--- config.mk ---
export PLATFORM = asap7
export DESIGN_NAME = pcie_turnoff_ctrl
export DESIGN_NICKNAME = d
export VERILOG_FILES = /design/src/rtl/pcie_turnoff_ctrl.sv
export SDC_FILE = /design/constraint.sdc
export NUM_CORES = 1
export LEC_CHECK = 0
export BUFFER_PORTS_ARGS = -buffer_cell BUFx2_ASAP7_75t_R
export CAP_MARGIN = 20
export CORE_UTILIZATION = 40
export CORNER = WC
export CTS_BUF_LIST = BUFx8_ASAP7_75t_R
export DETAILED_ROUTE_END_ITERATION = 12
export HOLD_SLACK_MARGIN = 15.0
export PLACE_DENSITY_LB_ADDON = 0.15
export SYNTH_ARGS = -nofsm -noshare
export SYNTH_HDL_FRONTEND = slang
export SYNTH_SLANG_ARGS = --single-unit
--- constraint.sdc ---
# times in ps, capacitances in fF
create_clock -name clk -period 610 [get_ports clk]
set_input_delay 152.5 -clock clk [delete_from_list [all_inputs] [get_ports clk]]
set_output_delay 152.5 -clock clk [all_outputs]
set_load 3 [all_outputs]
--- src/rtl/pcie_turnoff_ctrl.sv ---
`default_nettype none
// ---------------------------------------------------------------------------
// pcie_turnoff_ctrl : PME_Turn_Off handler - blocks requests, drains
// outstanding completions and DMA channels, then sends a one-cycle ack.
// Revision: 1.0
// ---------------------------------------------------------------------------
module pcie_turnoff_ctrl #(
  parameter int PEND_W     = 6,
  parameter int CH_NUM     = 4,
  parameter int TMO_W      = 16,
  parameter int TMO_CYCLES = 50000,
  parameter int TMO_EN     = 1
) (
  input  logic              clk,
  input  logic              rst_n,
  input  logic              req_compl_i,
  input  logic              compl_done_i,
  input  logic [CH_NUM-1:0] ch_busy_i,
  input  logic              cfg_to_turnoff_n_i,
  output logic              cfg_turnoff_ok_n_o,
  output logic              req_block_o,
  output logic [PEND_W-1:0] pend_cnt_o,
  output logic              pend_full_o,
  output logic [2:0]        err_o,
  output logic [1:0]        state_o
);

  typedef enum logic [1:0] {
    IDLE  = 2'b00,
    DRAIN = 2'b01,
    ACK   = 2'b10,
    OFF   = 2'b11
  } state_t;

  localparam logic [PEND_W-1:0] PEND_MAX = '1;
  localparam logic [TMO_W-1:0]  TMO_LAST = TMO_W'(TMO_CYCLES - 1);

  state_t            state_q, state_d;
  logic [PEND_W-1:0] pend_q, pend_d;
  logic              pend_full_q, pend_full_d;
  logic [2:0]        err_q, err_d;
  logic              ok_n_q, ok_n_d;
  logic              block_q, block_d;
  logic [TMO_W-1:0]  timer_q, timer_d;

  always_comb begin
    state_d = state_q;
    pend_d  = pend_q;
    err_d   = err_q;
    timer_d = timer_q;

    // Saturating counter; simultaneous req and done cancel out.
    if (req_compl_i && !compl_done_i) begin
      if (pend_q == PEND_MAX) err_d[1] = 1'b1;
      else                    pend_d   = pend_q + 1'b1;
    end else if (compl_done_i && !req_compl_i) begin
      if (pend_q == '0) err_d[0] = 1'b1;
      else              pend_d   = pend_q - 1'b1;
    end

    case (state_q)
      IDLE: begin
        timer_d = '0;
        if (!cfg_to_turnoff_n_i) state_d = DRAIN;
      end
      DRAIN: begin
        timer_d = timer_q + 1'b1;
        // Withdrawal beats both drain completion and timeout.
        if (cfg_to_turnoff_n_i) begin
          state_d = IDLE;
        end else if (pend_q == '0 && ch_busy_i == '0 && !req_compl_i) begin
          state_d = ACK;
        end else if (TMO_EN != 0 && timer_q == TMO_LAST) begin
          state_d  = ACK;
          err_d[2] = 1'b1;
        end
      end
      ACK:     state_d = OFF;
      OFF:     if (cfg_to_turnoff_n_i) state_d = IDLE;
      default: state_d = IDLE;
    endcase

    pend_full_d = (pend_d == PEND_MAX);
    ok_n_d      = (state_d != ACK);
    block_d     = (state_d != IDLE);
  end

  always_ff @(posedge clk) begin
    if (!rst_n) begin
      state_q     <= IDLE;
      pend_q      <= '0;
      pend_full_q <= 1'b0;
      err_q       <= '0;
      ok_n_q      <= 1'b1;
      block_q     <= 1'b0;
      timer_q     <= '0;
    end else begin
      state_q     <= state_d;
      pend_q      <= pend_d;
      pend_full_q <= pend_full_d;
      err_q       <= err_d;
      ok_n_q      <= ok_n_d;
      block_q     <= block_d;
      timer_q     <= timer_d;
    end
  end

  assign cfg_turnoff_ok_n_o = ok_n_q;
  assign req_block_o        = block_q;
  assign pend_cnt_o         = pend_q;
  assign pend_full_o        = pend_full_q;
  assign err_o              = err_q;
  assign state_o            = state_q;

endmodule
`default_nettype wire

==> results_dict.tcl, run 1 <==
set metrics [dict create \
    dp_hpwl_um 326 \
    grt_overflow 0 \
    clockRootBuffer "BUFx8" \
    synth_area_per_cell_um2 0.116 \
    ys_seq_area_share_pct 33.7 \
    critical_path_class "flop to output pin" \
    nFillCells 343 \
    num_rows 29 \
    gp_congestion 0.518 \
    setup_violations 0 \
    clock-sinks 30 \
    fin_crit_sh_pct 81.8 \
    synth_warnings 1 \
    p_leak_nw 392 \
    rsz0062_at_grt "no" \
    syn-num-nets 232 \
    slowest_stage "DFFHQNx1" \
    ant_nets 0 \
    synthesis.area_um2 25.9 \
    postSynthCellCount 223 \
    powerDensity_nw_per_um2 3800 \
    grt_pass1_vias 1819 \
    worst_ep_required_time_ps 458 \
    h-tree-depth 2 \
    coreArea_um2 62.6 \
    ys_async_sr_fraction_pct 0 \
    tightest_slew_ps 149 \
    slew_violations 0 \
    dieHeight_um 10.1 \
    drc 0 \
    drv_cap 0 \
    synth_ff_type "DFFHQNx1" \
    utilization_pct 47.5 \
    holdBufCountCts 0 \
    drive_gt1_share_pct 33.3 \
    clkLatencyLatePin_ps 67 \
    skew_ps 3.15 \
    initial_core_util_pct 41.4 \
    end_kind "output pin" \
    syn2layout_area_growth_pct 14.7 \
    die_area_um2 101 \
    critPathMaxStageDelay_ps 118 \
    status "completed" \
    hold_viol 0 \
    post-route-min-period_ps 499 \
    io_buffer_count 22 \
    setup_tns_ps 0 \
    critPathLaunchType "flop" \
    postCtsSetupBuffers 0 \
    max-slew-margin-rel_pct 53.4 \
    peakVddDrop_mv 1.03 \
    worstPathArrival_ps 346 \
    wl_per_cell_um 1.55 \
    grt_max_degree 25 \
    synth_cell_type_count 27 \
    cts_inserted_buffers 5 \
    drtIter0Drc 61 \
    hold_class "flop to flop" \
    via_per_inst 6.49 \
    grt_pass1_wl_um 786 \
    ctsResizeCount 0 \
    cts_buffer_depth 2 \
    grt_usage_pct 6.03 \
    die_w_um 10.1 \
    final_nets 251 \
    max_freq_ghz 2.01 \
    cts_tree "built" \
    antenna_cells 0 \
    drt_wl_total_um 468 \
    path_clk_slew_ps 20 \
    path_max_fanout 13 \
    vias 1952 \
    crit_chain "INVx1 -> BUFx2" \
    drtPass1Iterations 2 \
    synth_seq_cells 30 \
    io_pins 23 \
]
state kept, by name, summed over array words and instances (netlist names):
signal              cells
req_block_o             1
timer_q                16
cfg_turnoff_ok_n_o      1
pend_full_o             1
err_o                   3
state_o                 2
pend_cnt_o              6
cells in the mapped netlist (3+ instances only):
| cell | n | area [um^2] |
|---|---|---|
| OA21x2 | 25 | 2.55 |
| OAI21x1 | 4 | 0.467 |
| NOR2x1 | 20 | 1.75 |
| AO21x1 | 12 | 1.05 |
| INVx1 | 30 | 1.31 |
| AND2x2 | 18 | 1.57 |
| BUFx2 | 8 | 0.583 |
| OR3x1 | 11 | 0.962 |
| NAND2x1 | 6 | 0.525 |
| AO22x1 | 3 | 0.394 |
| AOI211x1 | 3 | 0.525 |
| AND3x1 | 18 | 1.57 |
| OR4x1 | 6 | 0.612 |
| AND4x1 | 9 | 0.919 |
| DFFHQNx1 | 30 | 8.75 |
| OR5x1 | 4 | 0.467 |
cells in the final DEF (no fill, tap or decap), drive strengths merged, types with 10 or more instances in the layout:
cell and count:
BUF 31, DFFHQN 30, AND3 19, OA21 25
INV 31, AND4 10, OR3 11, AND2 18
AO21 12, NOR2 20
stage by stage:
step | std cells | total power (W) | hold slack (ps) | area, um^2 | setup WS, ps
after floorplan | 223 | 0.0000614 | 99.6 | 25.9 | 151
after global placement | 293 | 0.0000634 | 101 | 28.3 | 137
after detailed placement | 293 | 0.0000633 | 102 | 28.3 | 133
after CTS | 301 | 0.000114 | 103 | 29.7 | 108
after global routing | 301 | 0.000116 | 107 | 29.7 | 99.1
final | 301 | 0.000113 | 103 | 29.7 | 111
kinds of logic (layout without fill, tap and decap cells):
kind of cell           Yosys count  count (layout)  share of synthesized area [%]
AO/OA/AOI/OAI                   53              53                           21.9
XOR/XNOR                         1               1                          0.618
buffers and inverters           42              62                           8.99
flip-flops                      30              30                           33.7
AND/OR/NAND/NOR                 97              97                           34.7
path summary, 6_finish.rpt:
path	startpoint	slack, ps	cells after the start	end
setup / recovery	state_o[0]$_SDFF_PN0_	111	2	state_o[0]
hold / removal	err_o[2]$_SDFFE_PN0P_	103	2	err_o[2]$_SDFFE_PN0P_
setup reg to reg	timer_q[2]$_SDFFE_PN0P_	133	6	timer_q[15]$_SDFFE_PN0P_
hold reg to reg	err_o[2]$_SDFFE_PN0P_	103	2	err_o[2]$_SDFFE_PN0P_
where the power goes:
part / leakage [nW] / switching [W] / internal, W / total (W)
registers: 77.5 / 0.00000153 / 0.0000472 / 0.0000488
logic: 289 / 0.00000685 / 0.00000594 / 0.0000131
clock network: 26.4 / 0.0000167 / 0.0000346 / 0.0000513
total: 392 / 0.0000251 / 0.0000877 / 0.000113
worst max-delay path, delay by kind of cell (launching register included):
kind	cells	cell delay [ps]
flip-flops	1	118
buffers and inverters	2	161
metal layers:
layer | vias to the layer above | wire (um) | global-route usage [%]
M1 | 805 | - | -
M2 | 1038 | 216 | 14.1
M3 | 93 | 204 | 10.8
M4 | 16 | 34 | 2.24
M5 | 0 | 13 | 2.43
M6 | 0 | 0 | 0
M7 | - | 0 | 0
layout make-up:
type,instances,area (um^2),area share [%]
clock buffer,8,1.40,4.71
inverter,31,1.37,4.61
multi-input combinational,151,14.9,50.0
sequential,30,8.75,29.4
tap,58,1.69,5.69
timing repair buffer,23,1.68,5.64
No activity file was read; power rests on OpenSTA's default activity.
==> run 2, diff against run 1 <==
==> constraint.sdc (replaced) <==
# times in ps, capacitances in fF
create_clock -name clk -period 490 [get_ports clk]
set_input_delay 122.5 -clock clk [delete_from_list [all_inputs] [get_ports clk]]
set_output_delay 122.5 -clock clk [all_outputs]
set_load 3 [all_outputs]
==> run 2 against run 1 <==
  * First-iteration DRC count fell by 72%
  * Combinational power up 38%
  * Sequential share of layout area fell by 0.68 points
  * Total power is 16% higher
  * Clock-buffer cell count fell by 2
  * Via count grew 1.4%
  * Hold slack worse by 0.51 ps
  * Cell area grew 2.4%
  * Register-to-register slack lost 71 ps
  * Global-route usage up 0.26 points
  * Final cell count increased by 4.3%
  * Core utilization increased by 1.1 points
==> results_dict.tcl, run 2 (synthesized netlist as in run 1, its figures left out) <==
set metrics [dict create \
    critPathTopFamily "simple AND/OR/NAND/NOR gates" \
    cts_buffer_depth 2 \
    stdcell_area_um2 30.4 \
    slew_violations 0 \
    via_per_inst 6.31 \
    critPathLaunchType "flop" \
    h-tree-depth 2 \
    drv_cap 0 \
    fin_crit_sh_pct 87.4 \
    die_w_um 10.1 \
    io_buffer_count 22 \
    finalPower_w 0.000131 \
    worst_ep_required_time_ps 537 \
    io_pins 23 \
    power_frac_comb_pct 13.8 \
    critical_path_class "flop to flop" \
    p_switching_w 0.0000309 \
    setup_violations 0 \
    critPathMaxStageDelay_ps 95 \
    drive_gt1_share_pct 36.3 \
    ant_nets 0 \
    holdBufCountCts 0 \
    worstPathArrival_ps 476 \
    clockRootBuffer "BUFx8" \
    cts_inserted_buffers 5 \
    drc 0 \
    grt_pass1_vias 1765 \
    max_freq_ghz 2.33 \
    grt_usage_pct 6.29 \
    wl_per_cell_um 1.55 \
    drt_wl_total_um 488 \
    p_clk_share_pct 40.6 \
    final_nets 264 \
    p_int_w 0.0000998 \
    post-route-min-period_ps 428 \
    swShare_pct 23.6 \
    die_area_um2 101 \
    vias 1980 \
    rsz0062_at_grt "no" \
    drtPass1Iterations 4 \
    crit_buf_inv 0 \
    gp_congestion 0.529 \
    final_cell_mix "BUFx2, INVx1, DFFHQNx1" \
    tightest_slew_ps 141 \
    syn2layout_area_growth_pct 17.4 \
    ctsResizeCount 0 \
    hold_class "flop to flop" \
    antenna_cells 0 \
    skew_ps 2.86 \
    powerDensity_nw_per_um2 4300 \
    mostFrequentLayoutCell "BUFx2" \
    p_seq_share_pct 45.5 \
    postCtsSetupBuffers 0 \
    grt_pass1_wl_um 808 \
    placed_cell_area_um2 29.3 \
    max-slew-margin-rel_pct 55.9 \
    end_kind "flop" \
    dp_hpwl_um 355 \
    dp.cells 306 \
    clock-sinks 30 \
    layout.cells.non_filler 314 \
    p_leak_nw 405 \
    grt_max_degree 24 \
    peakVddDrop_mv 1.22 \
    hold_viol 0 \
    clkLatencyLatePin_ps 66 \
    initial_core_util_pct 41.4 \
    top_register "timer_q" \
    slowest_stage "DFFHQNx1" \
    crit_chain "OR5x1 -> OR4x1 -> NOR3x1 -> AND4x1 -> OA21x2 -> OA21x2" \
    dieHeight_um 10.1 \
    grt_overflow 0 \
    cts_tree "built" \
    crit_top_cell "OA21x2" \
    status "completed" \
    largest_register_ffs 16 \
    path_max_fanout 4 \
    setup_tns_ps 0 \
    num_rows 29 \
    drtIter0Drc 17 \
    path_clk_slew_ps 20 \
    timing.hold.ws_ps 102 \
    coreArea_um2 62.6 \
]
==> run 2: layout make-up <==
type,instances,area [um^2]
repair buffers,36,2.62
clock inverters,2,0.102
inverters,31,1.37
fillers,359,32.1
well taps,58,1.69
flip-flops and latches,30,8.75
multi-input cells,151,14.9
clock buffers,6,1.05
==> run 2: metal layers <==
layer	vias up	wire length [um]	global-route usage, %
M7	-	0	0
M6	0	0	0
M5	0	14	1.53
M4	18	44	3.06
M3	91	210	10.7
M2	1040	218	15.6
M1	831	-	-
==> run 2: worst paths after layout <==
path | from | end | slack (ps) | depth (start not counted)
worst min-delay path | err_o[2]$_SDFFE_PN0P_ | err_o[2]$_SDFFE_PN0P_ | 102 | 2
worst min register to register | err_o[2]$_SDFFE_PN0P_ | err_o[2]$_SDFFE_PN0P_ | 102 | 2
worst max-delay path | timer_q[11]$_SDFFE_PN0P_ | timer_q[15]$_SDFFE_PN0P_ | 62 | 6
worst max register to register | timer_q[11]$_SDFFE_PN0P_ | timer_q[15]$_SDFFE_PN0P_ | 62 | 6
==> run 2: tightest hold or removal path, stage by stage (launching register included) <==
cell and delay, ps:
DFFHQNx1 71, INVx1 15, OA21x2 36
==> run 2: through the flow <==
step | util (%) | setup slack [ps]
after floorplan | - | 31.3
after global placement | 46.8 | 63.2
after detailed placement | 46.8 | 58.4
after CTS | 48.6 | 62.9
after global routing | 48.6 | 52.1
final | 48.6 | 61.5
==> run 2: power by group through the flow <==
stage	registers, W	logic, W	clock network (W)
2_1_floorplan	0.0000611	0.0000152	0
3_3_place_gp	0.0000615	0.0000181	0
3_5_place_dp	0.0000615	0.0000181	0
4_1_cts	0.0000597	0.0000182	0.0000542
5_1_grt	0.0000598	0.0000191	0.0000563
6_report	0.0000597	0.0000181	0.0000532
